$ cat src/rtl/pc_sequencer_pkg.sv
// Shared encodings for the fetch PC sequencer: NPC select codes and FSM states.
package pc_sequencer_pkg;

  localparam logic NPC_PC4 = 1'b0;
  localparam logic NPC_NEW = 1'b1;

  localparam logic [15:0] REDIRECT_CNT_MAX = 16'hFFFF;

  typedef enum logic [1:0] {
    PCS_BOOT  = 2'b00,
    PCS_RUN   = 2'b01,
    PCS_FLUSH = 2'b10
  } pcs_state_e;

  // Redirect targets are forced onto a word boundary before reaching the NPC.
  function automatic logic [31:0] word_align(input logic [31:0] a);
    return {a[31:2], 2'b00};
  endfunction

endpackage

$ cat src/rtl/pc_sequencer_flush_timer.sv
// Down-counter that holds the IF/ID flush window after a redirect.
// A load always wins over the count, so back-to-back redirects restart the window.
module pc_sequencer_flush_timer #(
  parameter int unsigned W = 2
) (
  input  logic         clk,
  input  logic         rst,
  input  logic         load,
  input  logic [W-1:0] value,
  output logic         busy,
  output logic         last
);

  logic [W-1:0] cnt;

  // Reload on redirect, otherwise count down to zero and stop.
  always_ff @(posedge clk or posedge rst) begin
    if (rst)             cnt <= '0;
    else if (load)       cnt <= value;
    else if (cnt != '0)  cnt <= cnt - 1'b1;
  end

  assign busy = (cnt != '0);
  assign last = (cnt == W'(1));

endmodule

$ cat src/rtl/pc_sequencer.sv
// Fetch PC owner for the pipelined miniRV core. Drives the external NPC unit,
// captures its result, and raises pipeline flushes after EX redirects.
module pc_sequencer
  import pc_sequencer_pkg::*;
#(
  parameter logic [31:0] RESET_PC     = 32'h0000_0000,
  parameter int unsigned FLUSH_CYCLES = 2
) (
  input  logic        clk,
  input  logic        rst,
  input  logic        stall,
  input  logic        redirect_valid,
  input  logic [31:0] redirect_pc,
  input  logic        fetch_ready,
  output logic        fetch_valid,
  output logic [31:0] pc,
  output logic [31:0] npc_pc,
  output logic        npc_op,
  output logic [31:0] npc_new_pc,
  input  logic [31:0] npc_in,
  output logic        flush_if_id,
  output logic        flush_id_ex,
  output logic        misalign_err,
  output logic [15:0] redirect_cnt
);

  pcs_state_e state, state_nxt;
  logic       redir;
  logic       advance;
  logic       ft_busy, ft_last;

  // A redirect showing up during BOOT is not a legal pipeline event and is dropped.
  assign redir       = redirect_valid && (state != PCS_BOOT);
  assign fetch_valid = (state != PCS_BOOT);
  // Redirect overrides stall and the fetch handshake; an unacked fetch is simply withdrawn.
  assign advance     = redir || (fetch_valid && fetch_ready && !stall);

  assign npc_pc      = pc;
  assign npc_op      = redir ? NPC_NEW : NPC_PC4;
  assign npc_new_pc  = word_align(redirect_pc);
  assign flush_id_ex = redir;
  assign flush_if_id = (state == PCS_FLUSH) && ft_busy;

  pc_sequencer_flush_timer #(.W(2)) u_flush_timer (
    .clk   (clk),
    .rst   (rst),
    .load  (redir),
    .value (2'(FLUSH_CYCLES)),
    .busy  (ft_busy),
    .last  (ft_last)
  );

  // State register.
  always_ff @(posedge clk or posedge rst) begin
    if (rst) state <= PCS_BOOT;
    else     state <= state_nxt;
  end

  // Next-state: BOOT lasts one cycle; FLUSH drains to RUN as the timer empties.
  always_comb begin
    state_nxt = state;
    case (state)
      PCS_BOOT:  state_nxt = PCS_RUN;
      PCS_RUN:   if (redir) state_nxt = PCS_FLUSH;
      PCS_FLUSH: begin
        if (redir)                    state_nxt = PCS_FLUSH;
        else if (ft_last || !ft_busy) state_nxt = PCS_RUN;
      end
      default:   state_nxt = PCS_BOOT;
    endcase
  end

  // PC capture from the NPC unit whenever the pipeline advances or is redirected.
  always_ff @(posedge clk or posedge rst) begin
    if (rst)          pc <= RESET_PC;
    else if (advance) pc <= npc_in;
  end

  // Sticky misalignment flag and saturating redirect counter.
  always_ff @(posedge clk or posedge rst) begin
    if (rst) begin
      misalign_err <= 1'b0;
      redirect_cnt <= '0;
    end else if (redir) begin
      if (redirect_pc[1:0] != 2'b00)         misalign_err <= 1'b1;
      if (redirect_cnt != REDIRECT_CNT_MAX)  redirect_cnt <= redirect_cnt + 16'd1;
    end
  end

endmodule

$ cat config.mk
export PLATFORM = asap7
export DESIGN_NAME = pc_sequencer
export DESIGN_NICKNAME = d
export VERILOG_FILES = /design/src/rtl/pc_sequencer_pkg.sv /design/src/rtl/pc_sequencer_flush_timer.sv /design/src/rtl/pc_sequencer.sv
export SDC_FILE = /design/constraint.sdc
export NUM_CORES = 1
export LEC_CHECK = 0
export BUFFER_PORTS_ARGS = -buffer_cell BUFx2_ASAP7_75t_R
export CAP_MARGIN = 20
export CORE_MARGIN = 2
export CORE_UTILIZATION = 50
export CORNER = WC
export DETAILED_ROUTE_END_ITERATION = 12
export PLACE_DENSITY = 0.88
export SKIP_CTS_REPAIR_TIMING = 1
export SLEW_MARGIN = 20
export SYNTH_ARGS = -nofsm -noshare
export SYNTH_HDL_FRONTEND = slang
export SYNTH_HIERARCHICAL = 1
export SYNTH_MINIMUM_KEEP_SIZE = 0
export SYNTH_SLANG_ARGS = --single-unit
export TNS_END_PERCENT = 50
$ cat constraint.sdc
# times in ps, capacitances in fF
create_clock -name clk -period 1171 [get_ports clk]
set_clock_uncertainty 5 [all_clocks]
set_input_delay 0 -clock clk [delete_from_list [all_inputs] [get_ports clk]]
set_output_delay 0 -clock clk [all_outputs]
set_load 0.5 [all_outputs]
# Yosys cells after proc, flatten, opt, wreduce, memory -nomap -nowiden
# Index checks and enable logic that the tools add are counted.
# totals
reg_bits	53
inputBits	69
output_inout_bits	117
word_cells	36
# op_classes
n_addsub	2
n_eq_ne	6
muxes	7
reduce_logical	16
# op_table
operator	count
$add A16 B1 Y16 const B	1
$ne A16 B16 Y1 const B	1
$mux W2	5
$reduce_bool A2 Y1	4
$pmux W2 S3	1
$reduce_and A2 Y1	3
$eq A2 B1 Y1 const B	2
$logic_and A1 B1 Y1	4
$ne A3 B2 Y1 const B	1
$eq A2 B2 Y1 const B	1
$logic_not A1 Y1	2
$logic_not A2 Y1	1
$logic_or A1 B1 Y1	2
$ne A2 B2 Y1 const B	1
$sub A2 B1 Y2 const B	1
$mux W1	1

# Logic depth before layout (Yosys ltp)
# Gate-level depths: netlist of the first run.
# depth
ltp_word	6
depth_mapped	6
ltp_nobuf	6

# Modules after synthesis
# The synthesis of the first run kept the hierarchy.
# by_module_without_submodules
mod	instances	cells_each	area_per_inst_um2	seq_area_each_um2
pc_sequencer	1	308	39.803	19.333
pc_sequencer_flush_timer	1	12	1.750	0.758

# Worst setup path after synthesis of the first run
# Ideal clock, no wire load.
# synth_timing
kind	register to register
startpoint	register redirect_cnt[9]
endpoint	register redirect_cnt[3]
setup_time_ps	34.3
arrival_time_ps	393.9
required_ps	1131.7
path_slack_ps	737.8
path_stages_with_launch	6
n_path_buf	1
period_less_slack_ps	433.2
path_cell_list	DFFASRHQNx1 OR5x1 OR4x2 BUFx4f AND4x1 XNOR2x2
# synth_via
elab_chain_len	2
# synth_rtl
item	line	rtl
start: declaration	pc_sequencer.sv:24	output logic [15:0] redirect_cnt
start signal: assignment	pc_sequencer.sv:86	if (redirect_cnt != REDIRECT_CNT_MAX) redirect_cnt <= redirect_cnt + 16'd1;
$ne A16 B16 Y1	pc_sequencer.sv:86	
$reduce_and A2 Y1 (no source line)	n/a	
# Every way passes these cells.
# A chain may end at the register's enable or synchronous reset.

# Worst setup path after layout of the first run
# layout_timing
startpoint	register state[0]
endpoint	register pc[12] (netlist: npc_pc[12])
# layout_via
elab_chain_len	4
word_cells_on_any_way	5
cone_classes	reduce/logical (5)
# layout_rtl
item	line	rtl
start: declaration	pc_sequencer.sv:27	pcs_state_e state, state_nxt;
start signal: assignment	pc_sequencer.sv:56	else state <= state_nxt;
$reduce_bool A2 Y1 (*)	pc_sequencer.sv:33, pc_sequencer.sv:34	
$logic_and A1 B1 Y1 (2 in series)	pc_sequencer.sv:36	assign advance = redir || (fetch_valid && fetch_ready && !stall);
$logic_or A1 B1 Y1 (*)	pc_sequencer.sv:36	
end signal: assignment	pc_sequencer.sv:76	else if (advance) pc <= npc_in;
end: declaration	pc_sequencer.sv:16	output logic [31:0] pc,
# Every way passes the cells marked *; elsewhere a longest branch is shown, timed or not.

==> results of run 1 <==
## cells by family after synthesis
family,count (synthesis),synth area share
other cells,3,0.00316
simple gates,74,0.169
flops,53,0.484
buf+inv,135,0.197
compound gates,43,0.0986
xor+xnor,12,0.0488
## path summary, 6_finish.rpt
path	startpoint	to	slack (ps)
worst max-delay path	state[0]	npc_pc[12]	672
worst min-delay path	redirect_valid	state[0]	-48
worst max register to register	state[0]	npc_pc[12]	672
worst min register to register	redirect_cnt[4]	redirect_cnt[4]	89
max in group asynchronous	rst	npc_pc[30]	937
min in group asynchronous	rst	u_flush_timer/cnt[0]	27
## metrics by stage
step	hold WS [ps]	std cells	worst slack [ps]	cell area [µm²]
after global routing	-53.9	599	655	57.5
after detailed placement	-4.99	490	689	49.5
after CTS	-101	498	680	50.2
after global placement	-4.99	490	702	49.5
after floorplan	-24.2	374	738	43.9
final	-48.3	599	672	57.5
## layer usage
| layer | vias to the layer above | part of all wire | global-route usage |
|---|---|---|---|
| M1 | 1308 | - | - |
| M6 | 0 | 0.0017 | 0.00175 |
| M7 | - | 0 | 0 |
| M4 | 120 | 0.14 | 0.0445 |
| M5 | 10 | 0.062 | 0.0359 |
| M2 | 1848 | 0.31 | 0.138 |
| M3 | 295 | 0.49 | 0.132 |
## sequential cells by signal (all words and copies together), names as in the netlist
name / flops
npc_pc: 32
misalign_err: 1
redirect_cnt: 16
u_flush_timer/cnt: 2
state: 2
## worst max-delay path, stage by stage (launching register included)
cell and delay [ps]:
DFFASRHQNx1 113, AND2x2 44, INVx2 65, NAND2x1 76, BUFx2 104, AO21x1 56
## synthesized netlist by cell type
cell type,count,area share
AND4x1,3,0.0074
OR5x1,3,0.0084
AO21x2,1,0.0025
NOR2x1,4,0.0084
NAND2x1,3,0.0063
BUFx4f,1,0.0028
OAI21x1,1,0.0028
NOR3x1,2,0.0077
AND2x4,1,0.0035
OR4x2,3,0.0084
INVx2,1,0.0014
AND2x2,4,0.0084
XNOR2x1,7,0.029
OA22x2,1,0.0035
OR3x1,4,0.0084
OAI22x1,1,0.0035
XNOR2x2,5,0.019
INVx1,58,0.061
TIELOx1,1,0.0011
AO31x2,1,0.0056
AND3x1,39,0.082
AOI21x1,1,0.0028
TIEHIx1,2,0.0021
BUFx2,75,0.13
OR2x2,2,0.0042
AND5x1,3,0.0084
AO21x1,37,0.078
OR4x1,3,0.0074
DFFASRHQNx1,53,0.48
## area by class of cell
class,count,area share
flip-flops and latches,53,0.349
repair buffers,227,0.288
multi-input cells,129,0.229
inverters,59,0.0454
tie cells,57,0.0433
well taps,66,0.0335
clock buffers,6,0.00938
clock inverters,2,0.00279
## power breakdown
part / internal [mW] / total (mW) / switching (mW)
Clock: 0.00643 / 0.0200 / 0.0135
Combinational: 0.0606 / 0.114 / 0.0534
Sequential: 0.0696 / 0.0818 / 0.0121
==> impl_metrics.tcl, run 1 <==
set metrics [dict create \
    status "finished with violations" \
    violations "hold timing" \
    drc_errors 0 \
    ant_nets 0 \
    gp_congestion 0.548 \
    portBuffers 123 \
    wl_um 1190 \
    vias 3581 \
    initial_core_util 0.517 \
    slew-limit-headroom 0.384 \
    fmax_mhz 2010 \
    syn_avg_cell_area_um2 0.130 \
    maxSlewViolCount 0 \
    numCtsBuffers 5 \
    maxCapViolations 0 \
    syn_to_final_growth_pct 38.4 \
    layout_commonest_cell "BUFx2" \
    leakagePower_nw 543 \
    p_per_area_nw_per_um2 3760 \
    routedWlPerCell_um 1.98 \
    layout.nets 601 \
    hold_path.class "in2reg" \
    period_share 0.426 \
    insertion_delay_ps 89 \
    synth-seq-cells 53 \
    grt_pass1_wl_um 1590 \
    r2r_cells 5 \
    cts_buffer_depth 2 \
    end_kind "register" \
    grt_pass1_vias 2931 \
    timing.hold.ws_ps -48.3 \
    tns_ps 0 \
    layout_common_cells "BUFx2, INVx1, TIEHIx1" \
    viasPerCell 5.98 \
    route.m4.wl_um 165 \
    die_w_um 13.1 \
    synth_seq_area_share 0.484 \
    cts.sinks 53 \
    multi_input_area_um2 13.2 \
    h-tree-depth 2 \
    first_pass_iters 4 \
    path_class "reg2reg" \
    worst_setup_path_start_kind "register" \
    totalPowerFinal_mw 0.216 \
    rows 33 \
    syn_area_um2 41.6 \
    dieArea_um2 172 \
    required_ps 1228 \
    rsz0062_at_grt "false" \
    grt-ovfl-total 0 \
    fp.dieH_um 13.1 \
    fillers 382 \
    drt_iter0_markers 66 \
    vdd_ir_drop_max_v 0.00124 \
    hold_viol 34 \
    worstPathMaxFanout 36 \
    cts_tree "done" \
    utilization 0.716 \
    finalSetupViolCount 0 \
    grt_max_degree 37 \
    drive_gt1_frac 0.478 \
    yosysWarnings 33 \
    antenna_cells 0 \
    ios 186 \
    period_needed_ps 499 \
    dpl.hpwl_um 853 \
    grt_usage 0.0711 \
    min_delay_path_depth 3 \
    fp.coreArea_um2 80.4 \
    clk_pin_slew_ps 70 \
    dr_wl_m3_um 581 \
    drt-m2-wl_um 364 \
    ys_types 29 \
    crit_arrival_ps 556 \
    synthCells 320 \
    cts_root_buf "BUFx2" \
    register_area_um2 20.1 \
    tightest_slew_ps 197 \
]
Note: power is estimated with default switching activity, not from simulation.
==> inputs of run 2 (changes only) <==
--- a/config.mk
+++ b/config.mk
@@ -8,10 +8,10 @@
 export BUFFER_PORTS_ARGS = -buffer_cell BUFx2_ASAP7_75t_R
 export CAP_MARGIN = 20
 export CORE_MARGIN = 2
-export CORE_UTILIZATION = 50
+export CORE_UTILIZATION = 42
 export CORNER = WC
 export DETAILED_ROUTE_END_ITERATION = 12
-export PLACE_DENSITY = 0.88
+export PLACE_DENSITY = 0.79
 export SKIP_CTS_REPAIR_TIMING = 1
 export SLEW_MARGIN = 20
 export SYNTH_ARGS = -nofsm -noshare
==> constraint.sdc (replaced) <==
# times in ps, capacitances in fF
create_clock -name clk -period 414 [get_ports clk]
set_clock_uncertainty 5 [all_clocks]
set_input_delay 0 -clock clk [delete_from_list [all_inputs] [get_ports clk]]
set_output_delay 0 -clock clk [all_outputs]
set_load 0.5 [all_outputs]
==> run 2 against run 1 <==
The run still ends with hold timing unresolved. Maximum frequency increased by 21%. Total power rose to 2.9 times the previous value. Combinational power grew to 3.1 times the previous value. Hold slack gained 43 ps.
==> impl_metrics.tcl, run 2 (same netlist as run 1, synthesis figures left out) <==
set metrics [dict create \
    status "finished with violations" \
    violations "hold timing" \
    worst_setup_path_start_kind "register" \
    rrSetupSlack_ps 3 \
    utilization 0.623 \
    worstPathMaxFanout 5 \
    min_delay_path_depth 0 \
    vdd_ir_drop_max_v 0.00436 \
    grt_max_degree 35 \
    path_class "reg2reg" \
    rr_startpoint "redirect_cnt[1]" \
    fp.dieH_um 13.9 \
    layout_commonest_cell "BUFx2" \
    critPathCapture "redirect_cnt[12]" \
    dieArea_um2 194 \
    leakagePower_nw 578 \
    drt-m2-wl_um 385 \
    layout.nets 629 \
    initial_core_util 0.433 \
    crit_arrival_ps 471 \
    grt_pass1_wl_um 1560 \
    tightest_slew_ps 157 \
    wl_um 1160 \
    finalSetupViolCount 0 \
    routedWlPerCell_um 1.83 \
    maxCapViolations 0 \
    worst_slack_ps 2.92 \
    die_w_um 13.9 \
    ios 186 \
    cts_buffer_depth 2 \
    grt_pass1_vias 2862 \
    syn_to_final_growth_pct 44.1 \
    viasPerCell 5.77 \
    preCtsSetupSlack_ps 7.66 \
    hold_viol 30 \
    gp_congestion 0.524 \
    period_share 0.993 \
    rows 36 \
    grt_usage 0.0607 \
    fmax_mhz 2430 \
    route.m4.wl_um 165 \
    end_kind "register" \
    cts.sinks 53 \
    ant_nets 0 \
    totalPowerFinal_mw 0.631 \
    cts_tree "done" \
    required_ps 474 \
    timing.hold.ws_ps -4.99 \
    period_needed_ps 411 \
    drive_gt1_frac 0.504 \
    r2r_end "redirect_cnt[12]" \
    clk_pin_slew_ps 69 \
    maxSlewViolCount 0 \
    drc_errors 0 \
    layout_common_cells "BUFx2, INVx1, TIEHIx1" \
    p_per_area_nw_per_um2 10500 \
    insertion_delay_ps 86 \
    drt_iter0_markers 94 \
    critPathLaunch "redirect_cnt[1]" \
    hold_path.class "in2out" \
    fp.coreArea_um2 96.1 \
    slew-limit-headroom 0.509 \
    numCtsBuffers 5 \
    dpl.hpwl_um 830 \
    largest_reg_flops 32 \
    portBuffers 123 \
    antenna_cells 0 \
    h-tree-depth 2 \
    dr_wl_m3_um 524 \
    first_pass_iters 2 \
    rsz0062_at_grt "true" \
    vias 3648 \
    grt-ovfl-total 0 \
    cts_root_buf "BUFx2" \
    r2r_cells 4 \
]
run 2: cell count changes in the layout (fill, tap and decap cells not counted), sizes merged:
cell	delta
BUF	+28
INV	-1
run 2: final cells by class:
type	instances	area, µm²
clock buffers	6	0.569
repair buffers	255	18.8
tie cells	57	2.49
multi-input cells	129	13.2
clock inverters	1	0.0729
flip-flops and latches	53	20.1
fillers	515	36.2
inverters	59	2.61
well taps	72	2.10
run 2: report_power, final:
part	switching, mW	internal [mW]	leakage (nW)	total, mW
sequential	0.0221	0.197	127	0.219
combinational	0.166	0.193	440	0.359
clock	0.0345	0.0186	10.0	0.0532
total	0.223	0.408	578	0.631
run 2: worst min-delay path by stage:
stage                               start                    to
after floorplan                       rst  u_flush_timer/cnt[0]
after detailed placement  redirect_pc[11]        npc_new_pc[11]
after global placement    redirect_pc[11]        npc_new_pc[11]
after global routing      redirect_pc[29]        npc_new_pc[29]
after CTS                             rst  u_flush_timer/cnt[0]
final                     redirect_pc[11]        npc_new_pc[11]
run 2: worst max-delay path, stage by stage, from the launching register on:
cell         delay (ps)
DFFASRHQNx1         108
OR4x1                77
OR5x1                95
OR5x1                84
XNOR2x1              22
run 2: metrics by stage:
step                      instance area, µm²  setup TNS, ps  instances
after floorplan                         43.9          -36.3        374
after global placement                  51.0              0        513
after detailed placement                51.0              0        513
after CTS                               51.7          -6.31        520
after global routing                    59.9          -11.1        632
final                                   59.9              0        632
run 2: per-layer routing:
metal | track usage | vias to the layer above | part of all wire
M6 | 0.00157 | 0 | 0
M4 | 0.0378 | 115 | 0.14
M3 | 0.108 | 298 | 0.45
M5 | 0.0281 | 8 | 0.069
M7 | 0 | - | 0
M1 | - | 1362 | -
M2 | 0.127 | 1865 | 0.33
==> inputs of run 3 (changes only) <==
--- a/config.mk
+++ b/config.mk
@@ -8,15 +8,13 @@
 export BUFFER_PORTS_ARGS = -buffer_cell BUFx2_ASAP7_75t_R
 export CAP_MARGIN = 20
 export CORE_MARGIN = 2
-export CORE_UTILIZATION = 42
+export CORE_UTILIZATION = 41
 export CORNER = WC
 export DETAILED_ROUTE_END_ITERATION = 12
-export PLACE_DENSITY = 0.79
+export PLACE_DENSITY = 0.78
 export SKIP_CTS_REPAIR_TIMING = 1
 export SLEW_MARGIN = 20
 export SYNTH_ARGS = -nofsm -noshare
 export SYNTH_HDL_FRONTEND = slang
-export SYNTH_HIERARCHICAL = 1
-export SYNTH_MINIMUM_KEEP_SIZE = 0
 export SYNTH_SLANG_ARGS = --single-unit
 export TNS_END_PERCENT = 50
==> run 3 against run 2 <==
The run still ends with hold timing unresolved. Sequential share of layout area grew 0.84 points. Synthesized cell count decreased by 1.3%. Utilization down 1.5 points. Maximum frequency increased by 1.2%. Register-to-register slack gained 5 ps. Sequential power decreased by 3%. Wire length grew 5.8%. Critical path depth is the same. Combinational power is 10% lower. Worst setup slack improved by 4.9 ps. Flip-flop and latch count is the same.
==> impl_metrics.tcl, run 3 <==
set metrics [dict create \
    status "finished with violations" \
    violations "hold timing" \
    die_w_um 14.0 \
    multi_input_area_um2 12.2 \
    p_per_area_nw_per_um2 10100 \
    finalSetupViolCount 0 \
    use_m3 0.101 \
    tightest_slew_ps 185 \
    drt_iter0_markers 86 \
    synthFlopType "DFFASRHQNx1" \
    critical-path-max-stage-delay_ps 111 \
    end_kind "register" \
    rows 36 \
    ant_nets 0 \
    rr_startpoint "redirect_cnt[1]" \
    leakagePower_nw 548 \
    synth_area_leaders "DFFASRHQNx1, BUFx2, AO21x1" \
    drive_gt1_frac 0.504 \
    maxSlewViolCount 0 \
    hold_path.class "in2reg" \
    cp_top_family "simple AND/OR/NAND/NOR gates" \
    required_ps 466 \
    power.internal_mw 0.385 \
    power.share.switching 0.348 \
    timing.hold.ws_ps -26.1 \
    r2r_end "redirect_cnt[7]" \
    ys_types 24 \
    critPathCapture "redirect_cnt[7]" \
    syn_avg_cell_area_um2 0.129 \
    cts_buffer_depth 2 \
    cp_num_cells 4 \
    synth-seq-cells 53 \
    clk_pin_slew_ps 75 \
    insertion_delay_ps 86 \
    synth_seq_area_share 0.495 \
    synth_top_area_cell "DFFASRHQNx1" \
    ios 186 \
    pwr-share-clk 0.096 \
    viasPerCell 5.70 \
    synthCells 316 \
    use_m2 0.129 \
    rsz0062_at_grt "true" \
    gp_congestion 0.515 \
    dpl.hpwl_um 816 \
    period_needed_ps 406 \
    h-tree-depth 2 \
    antenna_cells 0 \
    fp.dieH_um 14.0 \
    fillers 511 \
    maxCapViolations 0 \
    critPathSlowestCell "DFFASRHQNx1" \
    critPathLaunch "redirect_cnt[1]" \
    vdd_ir_drop_max_v 0.00372 \
    portBuffers 123 \
    crit_arrival_ps 458 \
    layout_commonest_cell "BUFx2" \
    worst_slack_ps 7.80 \
    period_share 0.981 \
    r2r_cells 4 \
    async_flop_share 1.00 \
    p_sw_mw 0.206 \
    wl_um 1220 \
    min_delay_path_depth 4 \
    path_buf_inv 0 \
    drc_errors 0 \
    syn_area_um2 40.6 \
    path_class "reg2reg" \
    hold_viol 34 \
    grt_pass1_vias 2833 \
    syn_to_final_growth_pct 43.8 \
    register_area_um2 20.1 \
    initial_core_util 0.423 \
    dieArea_um2 195 \
    fp.coreArea_um2 96.1 \
    grt.busiest_layer "M2" \
    yosysWarnings 1 \
    cts.sinks 53 \
    use_m4 0.0378 \
    numCtsBuffers 5 \
    fmax_mhz 2460 \
    cts_tree "done" \
    layout.nets 616 \
    preCtsSetupSlack_ps 18.5 \
    pwr-share-comb 0.545 \
    synth.most_common_cell "BUFx2" \
    grt_max_degree 33 \
    worstPathMaxFanout 8 \
    cts_root_buf "BUFx2" \
    vias 3536 \
    path_cells "OR4x1 > OR3x1 > OR4x2 > AOI22x1" \
    fin_area_um2 58.4 \
    routedWlPerCell_um 1.97 \
    layout_common_cells "BUFx2, INVx1, DFFASRHQNx1, TIEHIx1, AO21x1" \
    synth_common_cells "BUFx2, INVx1, DFFASRHQNx1, AO21x1, AND3x1" \
    slew-limit-headroom 0.423 \
    grt_pass1_wl_um 1530 \
    grt_usage 0.0601 \
    dpl_cell_area_um2 49.9 \
    worst_setup_path_start_kind "register" \
    power_frac_seq 0.359 \
    first_pass_iters 3 \
    grt-ovfl-total 0 \
    rrSetupSlack_ps 8 \
    largest_reg_flops 32 \
    synth_top_area_frac 0.495 \
]
==> run 3: tightest hold or removal path, cell delays in order <==
cell    delay (ps)
BUFx2           23
BUFx2           26
BUFx2           26
AO21x1          30
==> run 3: area by class of cell <==
class,instances,area share
tie,55,0.0412
inverter,61,0.0462
clock inverter,2,0.00250
clock buffer,6,0.00974
multi-input combinational,123,0.208
tap,72,0.0359
sequential,53,0.344
timing repair buffer,248,0.312
==> run 3: worst min-delay path by stage <==
stage,slack [ps],endpoint,from
finish,-26,npc_pc[10],npc_in[10]
CTS,-82,npc_pc[31],npc_in[31]
global placement,-5,npc_new_pc[16],redirect_pc[16]
floorplan,6,npc_pc[0],npc_in[0]
global route,-34,npc_pc[31],npc_in[31]
detailed placement,-5,npc_new_pc[16],redirect_pc[16]
==> run 3: power groups by stage <==
stage / Combinational [mW] / Clock [mW] / Sequential (mW)
floorplan: 0.203 / 0 / 0.222
CTS: 0.307 / 0.0585 / 0.213
finish: 0.323 / 0.0567 / 0.213
global placement: 0.302 / 0 / 0.216
global route: 0.345 / 0.0611 / 0.215
detailed placement: 0.306 / 0 / 0.217
==> run 3: per-stage QoR <==
step	power (mW)	hold slack, ps	cells	util	TNS (ps)
6_report	0.592	-26.1	620	0.608	0
5_1_grt	0.621	-34.4	620	0.608	-5.86
4_1_cts	0.579	-81.7	514	0.527	0
3_5_place_dp	0.523	-4.99	506	0.520	0
3_3_place_gp	0.518	-4.99	506	0.520	0
2_1_floorplan	0.424	5.59	369	-	-4.85
==> run 3: cell families after synthesis <==
family,synth area share
buf+inv,0.204
simple gates,0.157
flops,0.495
compound gates,0.109
xor+xnor,0.0330
other cells,0.00215
==> run 3: layer usage <==
layer  routed length [µm]  share of wire
M2                    425           0.35
M3                    525           0.43
M4                    179           0.15
M5                     94          0.077
M6                      0              0
M7                      0              0
